===== config.mk =====
export PLATFORM = ihp-sg13g2
export DESIGN_NAME = simd_mem_sequencer
export DESIGN_NICKNAME = d
export VERILOG_FILES = /design/src/rtl/simd_pkg.sv /design/src/rtl/simd_lane_rep.sv /design/src/rtl/simd_mem_sequencer.sv
export SDC_FILE = /design/constraint.sdc
export NUM_CORES = 1
export LEC_CHECK = 0
export ABC_CLOCK_PERIOD_IN_PS = 1200
export BUFFER_PORTS_ARGS = -buffer_cell sg13g2_buf_4
export CAP_MARGIN = 0
export CORE_MARGIN = 22
export CORE_UTILIZATION = 39
export DETAILED_ROUTE_END_ITERATION = 12
export GPL_ROUTABILITY_DRIVEN = 0
export SLEW_MARGIN = 20
export SYNTH_ARGS = -nofsm -noshare
export SYNTH_HDL_FRONTEND = slang
export SYNTH_SLANG_ARGS = --single-unit
export TNS_END_PERCENT = 100

===== constraint.sdc =====
create_clock -name clk -period 1.2 [get_ports clk]
set_input_delay 0.12 -clock clk [delete_from_list [all_inputs] [get_ports clk]]
set_output_delay 0.12 -clock clk [all_outputs]
set_load 0.005 [all_outputs]

===== src/rtl/simd_pkg.sv =====
// Opcodes, instruction field positions, FSM states and register-select type for the SIMD sequencer.
package simd_pkg;

    localparam int OP_LSB  = 12;
    localparam int SEL_LSB = 10;
    localparam int IMM_W   = 10;

    typedef logic [5:0] opcode_t;

    localparam opcode_t OP_LOOPJUMP = 6'b100100;
    localparam opcode_t OP_SETLOOP  = 6'b100101;
    localparam opcode_t OP_LOAD16   = 6'b100110;
    localparam opcode_t OP_LOAD8    = 6'b100111;
    localparam opcode_t OP_LOAD4    = 6'b101000;
    localparam opcode_t OP_STORE16  = 6'b101001;
    localparam opcode_t OP_STORE8   = 6'b101010;
    localparam opcode_t OP_STORE4   = 6'b101011;
    localparam opcode_t OP_SET16    = 6'b101100;
    localparam opcode_t OP_SET8     = 6'b101101;
    localparam opcode_t OP_SET4     = 6'b101110;
    localparam opcode_t OP_HALT     = 6'b111111;

    typedef logic [1:0] reg_sel_t;
    localparam reg_sel_t SEL_INVALID = 2'b11;

    typedef enum logic [2:0] {
        ST_IF, ST_ID, ST_LD, ST_LDW, ST_ST, ST_EX, ST_HALT
    } state_t;

    typedef enum logic [1:0] {
        LANE_16, LANE_8, LANE_4
    } lane_t;

    function automatic logic is_load(opcode_t op);
        return op inside {OP_LOAD16, OP_LOAD8, OP_LOAD4};
    endfunction

    function automatic logic is_store(opcode_t op);
        return op inside {OP_STORE16, OP_STORE8, OP_STORE4};
    endfunction

    function automatic logic is_set(opcode_t op);
        return op inside {OP_SET16, OP_SET8, OP_SET4};
    endfunction

    function automatic logic is_loop(opcode_t op);
        return op inside {OP_SETLOOP, OP_LOOPJUMP};
    endfunction

endpackage


===== src/rtl/simd_lane_rep.sv =====
// Immediate lane replication for the set instructions: 16-bit zero-extend, 8-bit x2, 4-bit x4.
// Purely combinational, no flow control.
module simd_lane_rep
    import simd_pkg::*;
#(
    parameter int DATA_W = 16
) (
    input  logic [IMM_W-1:0]  imm,
    input  lane_t             mode,
    output logic [DATA_W-1:0] value
);

    localparam int R8 = (DATA_W + 7) / 8;
    localparam int R4 = (DATA_W + 3) / 4;

    logic [R8*8-1:0] rep8;
    logic [R4*4-1:0] rep4;

    assign rep8 = {R8{imm[7:0]}};
    assign rep4 = {R4{imm[3:0]}};

    always_comb begin
        case (mode)
            LANE_8:  value = rep8[DATA_W-1:0];
            LANE_4:  value = rep4[DATA_W-1:0];
            default: value = DATA_W'(imm);
        endcase
    end

endmodule


===== src/rtl/simd_mem_sequencer.sv =====
// SIMD memory sequencer: fetch/decode, loads, stores and sets run locally; other opcodes go to the ALU.
// Latency: set/loop 2 cycles, store 3, load 4, exec 3 plus ready wait. Loops need SIMD_LOOP_EN.
// Backpressure: only exec_ready stalls the sequencer (PC frozen in EX until it is sampled high).
module simd_mem_sequencer
    import simd_pkg::*;
#(
    parameter int ADDR_W = 10,
    parameter int DATA_W = 16,
    parameter int INST_W = 18
) (
    input  logic              clk,
    input  logic              rst,
    output logic [ADDR_W-1:0] instruction_addr,
    input  logic [INST_W-1:0] instruction_in,
    output logic [ADDR_W-1:0] data_addr,
    output logic              data_R,
    output logic              data_W,
    output logic [DATA_W-1:0] data_out,
    input  logic [DATA_W-1:0] data_in,
    output logic              exec_valid,
    output logic [INST_W-1:0] exec_inst,
    input  logic              exec_ready,
    input  logic              wb_valid,
    input  logic [1:0]        wb_sel,
    input  logic [DATA_W-1:0] wb_data,
    output logic [DATA_W-1:0] rf0,
    output logic [DATA_W-1:0] rf1,
    output logic [DATA_W-1:0] rf2,
    output logic              done,
    output logic              err
);

    state_t            state, state_nx;
    logic [ADDR_W-1:0] pc;
    logic [INST_W-1:0] ir;
    logic [DATA_W-1:0] rf [3];
`ifdef SIMD_LOOP_EN
    logic [IMM_W-1:0]  lc;
`endif

    opcode_t           op_id;
    reg_sel_t          sel_id, sel_ir;
    logic [IMM_W-1:0]  imm_id, imm_ir;
    logic              sel_bad_id;
    lane_t             lane_mode;
    logic [DATA_W-1:0] set_value, st_value;

    // ID decodes straight from the fetch bus; later states work from the latched IR.
    assign op_id      = instruction_in[OP_LSB +: 6];
    assign sel_id     = instruction_in[SEL_LSB +: 2];
    assign imm_id     = instruction_in[IMM_W-1:0];
    assign sel_ir     = ir[SEL_LSB +: 2];
    assign imm_ir     = ir[IMM_W-1:0];
    assign sel_bad_id = (sel_id == SEL_INVALID);

    always_comb begin
        case (op_id)
            OP_SET8: lane_mode = LANE_8;
            OP_SET4: lane_mode = LANE_4;
            default: lane_mode = LANE_16;
        endcase
    end

    simd_lane_rep #(.DATA_W(DATA_W)) u_lane_rep (
        .imm   (imm_id),
        .mode  (lane_mode),
        .value (set_value)
    );

    always_comb begin
        case (sel_ir)
            2'd0:    st_value = rf[0];
            2'd1:    st_value = rf[1];
            2'd2:    st_value = rf[2];
            default: st_value = '0;
        endcase
    end

    always_comb begin
        state_nx = state;
        case (state)
            ST_IF: state_nx = ST_ID;
            ST_ID: begin
                if (op_id == OP_HALT)                        state_nx = ST_HALT;
                else if (is_load(op_id) && !sel_bad_id)      state_nx = ST_LD;
                else if (is_store(op_id) && !sel_bad_id)     state_nx = ST_ST;
                else if (is_load(op_id) || is_store(op_id) ||
                         is_set(op_id) || is_loop(op_id))    state_nx = ST_IF;
                else                                         state_nx = ST_EX;
            end
            ST_LD:   state_nx = ST_LDW;
            ST_LDW:  state_nx = ST_IF;
            ST_ST:   state_nx = ST_IF;
            ST_EX:   if (exec_ready) state_nx = ST_IF;
            ST_HALT: state_nx = ST_HALT;
            default: state_nx = ST_IF;
        endcase
    end

    always_comb begin
        data_R     = 1'b0;
        data_W     = 1'b0;
        data_addr  = '0;
        data_out   = '0;
        exec_valid = 1'b0;
        exec_inst  = '0;
        done       = 1'b0;
        case (state)
            ST_LD: begin
                data_R    = 1'b1;
                data_addr = ADDR_W'(imm_ir);
            end
            ST_ST: begin
                data_R    = 1'b1;
                data_W    = 1'b1;
                data_addr = ADDR_W'(imm_ir);
                data_out  = st_value;
            end
            ST_EX: begin
                exec_valid = 1'b1;
                exec_inst  = ir;
            end
            ST_HALT: done = 1'b1;
            default: ;
        endcase
    end

    always_ff @(posedge clk) begin
        if (rst) begin
            state <= ST_IF;
            pc    <= '0;
            ir    <= '0;
            rf    <= '{default: '0};
            err   <= 1'b0;
`ifdef SIMD_LOOP_EN
            lc    <= '0;
`endif
        end else begin
            state <= state_nx;
            // ALU writeback goes first so a same-cycle sequencer write to the same register overrides it.
            if (wb_valid) begin
                if (wb_sel == SEL_INVALID) err <= 1'b1;
                else                       rf[wb_sel] <= wb_data;
            end
            case (state)
                ST_ID: begin
                    ir <= instruction_in;
                    if (is_set(op_id) || is_load(op_id) || is_store(op_id)) begin
                        if (sel_bad_id) begin
                            err <= 1'b1;
                            pc  <= pc + 1'b1;
                        end else if (is_set(op_id)) begin
                            rf[sel_id] <= set_value;
                            pc         <= pc + 1'b1;
                        end
                    end
                    if (is_loop(op_id)) begin
`ifdef SIMD_LOOP_EN
                        if (op_id == OP_SETLOOP) begin
                            lc <= imm_id;
                            pc <= pc + 1'b1;
                        end else if (lc != '0) begin
                            lc <= lc - 1'b1;
                            pc <= ADDR_W'(imm_id);
                        end else begin
                            pc <= pc + 1'b1;
                        end
`else
                        err <= 1'b1;
                        pc  <= pc + 1'b1;
`endif
                    end
                end
                ST_LDW: begin
                    rf[sel_ir] <= data_in;
                    pc         <= pc + 1'b1;
                end
                ST_ST:   pc <= pc + 1'b1;
                ST_EX:   if (exec_ready) pc <= pc + 1'b1;
                default: ;
            endcase
        end
    end

    assign instruction_addr = pc;
    assign rf0 = rf[0];
    assign rf1 = rf[1];
    assign rf2 = rf[2];

endmodule


==> metrics.md, run 1 <==
| Metric | Value |
|---|---|
| Num rows | 41 |
| TNS Setup | -5.214 ns |
| Initial antenna violation count | 0 |
| First-pass DRT Iterations | 5 |
| Reg2reg start | state[2] |
| Yosys warning total | 1 |
| Final non-filler cell total | 1,026 |
| DR DRC count | 0 |
| Area taken by multi-input logic gates | 0.005505 sq mm |
| Worst-Margin Slew | ~0.26 ns |
| Slew headroom | 89.72% |
| Post-Syn Area | approximately 0.01 sq mm |
| Setup crit start kind | flip-flop |
| PortBufs | about 160 |
| Routed wire length | 30,500 um |
| Antenna-violating nets left | 0 |
| IO Pins | ~160 |
| Die footprint | between 0.04 and 0.05 sq mm |
| Tapcell count | 0 |
| Failing checks | fanout limit, setup timing |
| Worst skew pair latency | 0.30 ns |
| Syn Area/Cell | between 15 and 20 sq um |
| Flops & latches, synth | 80 |
| Pins Over Slew Limit | 0 |
| Clk root buf | buf_8 |
| Fillcell total | 1,224 |
| Final Worst Setup Slack | -0.1054 ns |
| Clk pin slew, worst setup/hold paths | 0.03 ns |
| Max Cap Viol | 0 |
| Diode count | 0 |
| Fin area | 0.01584 sq mm |
| Syn Inst Count | approximately 650 |
| CP Capture Type | flip-flop |
| GRT Total Usage | 9.443% |
| Final hold violations | 0 |
| Pins over their fanout limit | 1 |
| H-tree depth | 4 |
| Minimum clock period | approximately 1.3 ns |
| VDD IR-drop max | 10,540 uV |
| Share of layout cells above drive strength 1 | between 30% and 40% |
| Metal4 wire length | ~1600 um |
| Most used DFF post-synth | dfrbpq_1 |
| Clock Path Buffers | 2 |
| Worst EP arrival | 1.47 ns |
| Wire length per cell | 29.72 um |
| Via-to-Cell Ratio | 5.944 |
| Critical path class | flip-flop to flip-flop |
| CTS tree | done |
| Crit share post-route | 108.8% |
| First-pass GRT wire length | approximately 44,000 um |
| Area grow syn2layout | 60.68% |
| Final setup violation count | 103 |
| Register area | a little under 0.004 sq mm |
| Die X | 203.0 um |
| Worst-case clock skew | 0.01408 ns |
| Synth top area share | 39.77% |
| DP Area | about 0.013 sq mm |
| First DRT Iteration DRCs | around 450 |
| Die height | approximately 200 um |
| Commonest non-fill, non-tap cell in the layout | buf_4 |
| Worst hold margin | 0.02591 ns |
| Synth area leader | dfrbpq_1 |
| CTS Buf Count | 17 |
| Largest net degree at the start of global routing | 17 |
| Top cells by area in the synthesized netlist | dfrbpq_1 (40%), mux2_1 (13%), a21oi_1 (7.2%) |
| Congestion Overflow GR | 0 |
| Worst Hold Class | primary input to flip-flop |
| Metal2 wire length | 15,750 um |
| RSZ-0062 raised after global routing | yes |
| Number of global-route vias before repair | 5,937 |
| Seq/Total Area, Yosys | 39.77% |
| Starting Density | 40.03% |
| PwrDens | 512.4 mW/mm^2 |
| Clock Sinks | 80 |
| Crit path from | state[2] |
| Core ar. | ~0.025 sq mm |
| Dpl hpwl | about 24,000 um |
| Synth cell types | 30 |
| Vias | between 6,000 and 7,000 |
| Critical path fanouts, max | 7 |
| Outcome | complete, but fails checks |
| Metal3 Wirelength | 13,130 um |
| Nets | 1,084 |
| Leakage | 0.7029 uW |
| Fmax | 766.0 MHz |
| Placed Cells | 942 |
| Worst Path Required | 1.36 ns |
| Commonest cells after routing, fill and taps aside | buf_4 (150), tiehi (80), buf_1 (80), dfrbpq_1 (77), nand2_1 (73) |
| Hold path startpoint | instruction_in[11] |
| Final Util | roughly 64% |
==> logic make-up after synthesis <==
family	after synthesis	share of synthesized area, %
compound gates	174	17.63
mux	72	13.26
other cells	1	0.07364
simple gates	237	20.21
flops	80	39.77
xor+xnor	12	1.767
buf+inv	78	7.290
==> layer usage <==
layer | vias to the layer above | GRT usage [%] | share of wire, %
Metal5 | - | 0 | 0.049
Metal3 | 263 | 15.10 | 43
Metal1 | 3025 | - | -
Metal2 | 2807 | 23.26 | 52
Metal4 | 4 | 0.3527 | 5.3
==> sequential cells by signal, indices dropped and copies added (netlist names) <==
signal and count:
err 1, instruction_addr 10, ir 18, rf0 16, rf1 16, rf2 16
state 3
==> final timing paths <==
kind         endpoint  cells past startpoint  slack [ns]
max            rf2[9]                     10       -0.11
min            ir[11]                      3        0.03
max reg2reg    rf2[9]                     10       -0.11
min reg2reg    ir[16]                      2        0.30
==> report_power, final <==
part	total, uW	switching (uW)	internal [uW]
combinational	1370	613	752
sequential	3860	74.8	3790
clock	2890	891	1990
total	8120	1580	6540
==> per-stage QoR <==
stage	worst slack, ns	total power (uW)
floorplan	0.01881	4421
CTS	-0.1052	7940
finish	-0.1054	8117
detailed placement	-0.07729	4910
global placement	-0.02106	4886
global route	-0.1935	8368
==> repair_timing <==
item | in CTS | in global routing
gates resized for setup | 51 | 110
endpoints found under the setup margin | 60 | 112
hold endpoints to repair | 17 | 6
setup buffers | 18 | 30
hold buffers | 13 | 6
pin swaps | 6 | 53
gates cloned | 0 | 0
==> critical path: stages (launching register included) <==
cell,delay (ns)
dfrbpq_2,0.19
buf_1,0.08
buf_2,0.08
nor2b_2,0.11
buf_1,0.10
and2_2,0.12
and2_2,0.14
nor2_2,0.07
buf_8,0.09
a22oi_1,0.10
a21oi_1,0.09
==> cell usage after synthesis, types with 6 or more instances <==
cell and n:
nor4_1 9, nand2_1 80, buf_8 6, xnor2_1 12, inv_1 16, nor3_1 12, a21o_1 9, a22oi_1 59
dfrbpq_1 80, buf_4 9, a21oi_1 78, buf_2 10, nand2b_1 7, nor2_1 53, mux2_1 72, buf_1 37
and2_1 39, nor2b_1 8, o21ai_1 24
==> final cells by class <==
cell class | count | area share [%]
Multi-Input combinational cell | 495 | 34.75
Sequential cell | 80 | 24.78
Tie cell | 80 | 3.666
Inverter | 16 | 0.6415
Timing Repair Buffer | 338 | 31.43
Clock buffer | 17 | 4.731
Note: power is estimated with default switching activity, not from simulation.
==> inputs of run 2 (changes only) <==
- HOLD_SLACK_MARGIN: not set -> 0.15
- SKIP_CTS_REPAIR_TIMING: not set -> 1
==> run 2 against run 1 <==
Net effect: the run still ends with fanout limit, setup timing unresolved; sequential power is essentially flat; cell count grew 1.3%; combinational power is essentially flat; clock power is essentially flat.
==> metrics.md, run 2 (same netlist as run 1, synthesis figures left out) <==
| Metric | Value |
|---|---|
| Max FFs per register | 18 |
| Critical path fanouts, max | 8 |
| Final Worst Setup Slack | -0.1003 ns |
| Area grow syn2layout | 61.42% |
| Die height | 203.0 um |
| Largest net degree at the start of global routing | 17 |
| Die footprint | slightly above 0.04 sq mm |
| Worst hold margin | 0.1311 ns |
| RSZ-0062 raised after global routing | yes |
| First DRT Iteration DRCs | 498 |
| Commonest cells after routing, fill and taps aside | buf_4 (162), tiehi (80), nand2_1 (78), a21oi_1 (77), dfrbpq_1 (76) |
| CP Capture Type | flip-flop |
| Die X | 203.0 um |
| Antenna-violating nets left | 0 |
| H-tree depth | 4 |
| Register area | 0.003926 sq mm |
| Final Util | 64.62% |
| Final setup violation count | 64 |
| Routed wire length | 30,460 um |
| Congestion Overflow GR | 0 |
| Via-to-Cell Ratio | 5.874 |
| Placed Cells | 942 |
| Core ar. | 0.02462 sq mm |
| Nets | 1,097 |
| DP Area | between 0.01 and 0.015 sq mm |
| Pins over their fanout limit | 1 |
| Final hold violations | 0 |
| First-pass DRT Iterations | 4 |
| Failing checks | fanout limit, setup timing |
| Initial antenna violation count | 0 |
| Area taken by multi-input logic gates | 0.005421 sq mm |
| Fillcell total | between 1,000 and 1,500 |
| Vias | 6,103 |
| Pins Over Slew Limit | 0 |
| Clock Path Buffers | 2 |
| TNS Setup | -3.629 ns |
| First-pass GRT wire length | 43,160 um |
| IO Pins | around 160 |
| Tapcell count | 0 |
| VDD IR-drop max | 12,470 uV |
| PwrDens | 508.0 mW/mm^2 |
| Setup crit start kind | primary input |
| GRT Total Usage | between 9 and 10% |
| Dpl hpwl | between 20,000 and 25,000 um |
| Number of global-route vias before repair | 5,790 |
| Critical path class | primary input to flip-flop |
| Outcome | complete, but fails checks |
| Commonest non-fill, non-tap cell in the layout | buf_4 |
| Worst-Margin Slew | 0.2577 ns |
| PortBufs | 162 |
| Clock Sinks | 80 |
| Clk root buf | buf_8 |
| Worst skew pair latency | 0.31 ns |
| Num rows | 41 |
| Worst EP arrival | 1.48 ns |
| Final non-filler cell total | 1,039 |
| Worst Path Required | 1.38 ns |
| Fin area | 0.01591 sq mm |
| Fmax | 769.0 MHz |
| CTS tree | done |
| Worst Hold Class | primary input to flip-flop |
| Crit share post-route | 108.4% |
| DR DRC count | 0 |
| Slew headroom | 89.72% |
| Leakage | 0.6952 uW |
| Starting Density | 40.03% |
| Minimum clock period | 1.300 ns |
| Max Cap Viol | 0 |
| CTS Buf Count | 17 |
| Share of layout cells above drive strength 1 | between 20 and 30% |
| Diode count | 0 |
| Clk pin slew, worst setup/hold paths | 0.03 ns |
| Wire length per cell | 29.32 um |
| Largest Register | ir |
| Worst-case clock skew | between 0.01 and 0.015 ns |
-- run 2: where the power goes --
| group | total [uW] | switching (uW) | internal, uW |
|---|---|---|---|
| registers | 3870 | 75.7 | 3790 |
| logic | 1340 | 604 | 733 |
| clock network | 2880 | 885 | 1990 |
| total | 8080 | 1560 | 6520 |
-- run 2: worst max-delay path: stages --
cell and delay, ns:
buf_4 0.06, dlygate4sd3_1 0.39, buf_2 0.10, nor4_1 0.25
nor3_2 0.12, buf_8 0.11, nor4_2 0.16, xnor2_1 0.12
nor2_1 0.04
-- run 2: worst paths after layout --
kind,start,slack (ns),cells after the start,endpoint
max,instruction_in[15],-0.10,9,instruction_addr[6]
min,wb_data[3],0.13,4,rf1[3]
max reg2reg,state[0],-0.07,8,rf0[5]
min reg2reg,ir[14],0.30,2,ir[14]
-- run 2: per-layer routing --
layer	part of all wire [%]	up-vias	wire [um]	GRT usage (%)
Metal1	-	3042	-	-
Metal2	52	2842	15820	22.66
Metal3	43	215	13130	14.93
Metal4	4.8	4	1465	0.2672
Metal5	0.13	-	40	0
-- run 2: layout make-up --
type                    count  share of cell area [%]
multi-input cells         495                   34.07
repair buffers            351                   32.22
flip-flops and latches     80                   24.67
clock buffers              17                   4.709
tie cells                  80                   3.649
inverters                  16                  0.6728
-- run 2: stage by stage --
step / total power (uW) / setup WS (ns)
floorplan: 4421 / 0.01881
global placement: 4886 / -0.02106
detailed placement: 4910 / -0.07729
CTS: 7808 / -0.3111
global route: 8332 / -0.1922
finish: 8083 / -0.1003
==> inputs of run 3 (changes only) <==
--- a/config.mk
+++ b/config.mk
@@ -15,5 +15,4 @@
 export HOLD_SLACK_MARGIN = 0.15
 export SKIP_CTS_REPAIR_TIMING = 1
-export SLEW_MARGIN = 20
 export SYNTH_ARGS = -nofsm -noshare
 export SYNTH_HDL_FRONTEND = slang
==> constraint.sdc (replaced) <==
create_clock -name clk -period 1.2 [get_ports clk]
set_input_delay 0.24 -clock clk [delete_from_list [all_inputs] [get_ports clk]]
set_output_delay 0.24 -clock clk [all_outputs]
set_load 0.005 [all_outputs]
==> run 3 against run 2 <==
Net effect: the run still ends with fanout limit, setup timing unresolved; maximum frequency fell by 4.9%; setup slack lost 0.068 ns; clock-buffer cell count did not move; register-to-register slack got worse by 0.02 ns; cell count did not move; clock skew is 0.0083 ns lower.
==> metrics.md, run 3 (same netlist as run 1, synthesis figures left out) <==
| Metric | Value |
|---|---|
| Outcome | complete, but fails checks |
| Failing checks | fanout limit, setup timing |
| Clk pin slew, worst setup/hold paths | 0.03 ns |
| PwrDens | 513.8 mW/mm^2 |
| CTS tree | done |
| Fillcell total | ~1,300 |
| Pins Over Slew Limit | 0 |
| Critical path class | flip-flop to primary output |
| Crit-path slowest cell | dfrbpq_2 |
| CTS Buf Count | 17 |
| Worst skew pair latency | 0.30 ns |
| Core ar. | 0.02462 sq mm |
| Area grow syn2layout | 59.78% |
| Leakage | 0.6956 uW |
| Diode count | 0 |
| Starting Density | 40.03% |
| Clk root buf | buf_8 |
| Max FFs per register | 18 |
| Slew headroom | 90.01% |
| VDD IR-drop max | 5805 uV |
| CP most frequent cell | buf_8 |
| Wire length per cell | 29.05 um |
| Final hold violations | 0 |
| Fmax | roughly 730 MHz |
| Initial antenna violation count | 0 |
| RSZ-0062 raised after global routing | yes |
| Crit share post-route | 114.0% |
| Register area | 0.003926 sq mm |
| Routed wire length | 30,180 um |
| Worst-Margin Slew | 0.2505 ns |
| Clock Sinks | 80 |
| Share of layout cells above drive strength 1 | 32.44% |
| DP Area | around 0.014 sq mm |
| Worst Path Required | roughly 0.96 ns |
| Largest Register | ir |
| DR DRC count | 0 |
| Total Power | 8093 uW |
| WP buf/inv | 3 |
| Minimum clock period | ~1.4 ns |
| Commonest cells after routing, fill and taps aside | buf_4 (168), buf_1 (91), tiehi (80), dfrbpq_1 (76), mux2_1 (72) |
| Antenna-violating nets left | 0 |
| PortBufs | 162 |
| Max Cap Viol | 0 |
| Congestion Overflow GR | 0 |
| H-tree depth | 4 |
| Dpl hpwl | 24,250 um |
| Worst-case clock skew | roughly 0.0058 ns |
| Die footprint | just over 0.04 sq mm |
| Worst Hold Class | primary input to flip-flop |
| CP Capture Type | primary output |
| Area taken by multi-input logic gates | 0.005492 sq mm |
| Fin area | 0.01575 sq mm |
| Clock Path Buffers | 2 |
| Num rows | between 40 and 50 |
| GRT Total Usage | under 10% |
| Critical path fanouts, max | 8 |
| First-pass DRT Iterations | 4 |
| Nets | between 1,000 and 1,500 |
| Via-to-Cell Ratio | a little under 6 |
| Vias | 6,038 |
| Tapcell count | 0 |
| Die height | 203.0 um |
| Commonest non-fill, non-tap cell in the layout | buf_4 |
| First DRT Iteration DRCs | a little under 400 |
| Cell Chain, Critical Path | nor2b_2 > and2_2 > buf_8 > buf_8 > and2_1 > buf_4 |
| TNS Setup | -6.243 ns |
| Final Worst Setup Slack | -0.1680 ns |
| Worst EP arrival | 1.13 ns |
| Final Util | 63.97% |
| Family with the most delay on the worst path | simple AND/OR/NAND/NOR gates |
| CP max stage delay | 0.20 ns |
| Setup crit start kind | flip-flop |
| Final setup violation count | 65 |
| Pins over their fanout limit | 1 |
| Largest net degree at the start of global routing | 17 |
| Die X | 203.0 um |
| IO Pins | 163 |
| Number of global-route vias before repair | 5,941 |
| First-pass GRT wire length | 43,830 um |
-- run 3: cell types whose count changed in the layout (fill, tap and decap cells not counted), sizes merged --
cell         before  now
buf             321  351
dlygate4sd3      47   17
-- run 3: metal layers --
metal	routed length, um	track usage, %
Metal4	1278	0.1176
Metal2	15530	23.26
Metal5	0	0
Metal3	13370	15.12
-- run 3: final cells by class --
type | instances | share of cell area [%]
Tie cell | 80 | 3.686
Multi-Input combinational cell | 495 | 34.87
Timing Repair Buffer | 351 | 31.10
Inverter | 16 | 0.6566
Sequential cell | 80 | 24.93
Clock buffer | 17 | 4.758
-- run 3: worst min-delay path, stage by stage --
cell,delay [ns]
buf_4,0.09
nand2_1,0.05
a21oi_1,0.06
-- run 3: power breakdown --
| part | total [uW] | switching [uW] | internal (uW) |
|---|---|---|---|
| logic | 1350 | 608 | 742 |
| registers | 3860 | 71.2 | 3790 |
| clock network | 2880 | 887 | 1990 |
| total | 8090 | 1570 | 6530 |
-- run 3: worst paths after layout --
path	slack [ns]	endpoint	depth (start not counted)	from
worst max-delay path	-0.17	exec_inst[5]	6	state[2]
worst min register to register	0.30	ir[17]	2	ir[17]
worst min-delay path	0.18	ir[1]	3	instruction_in[1]
worst max register to register	-0.09	rf1[14]	10	state[2]
-- run 3: per-stage QoR --
| step | hold slack (ns) | worst slack (ns) | cells |
|---|---|---|---|
| 5_1_grt | 0.1541 | -0.2367 | 1039 |
| 6_report | 0.1755 | -0.1680 | 1039 |
| 3_5_place_dp | 0.2914 | -0.2138 | 972 |
| 2_1_floorplan | 0.2766 | -0.07134 | 733 |
| 4_1_cts | 0.09772 | -0.3391 | 989 |
| 3_3_place_gp | 0.2872 | -0.1840 | 972 |
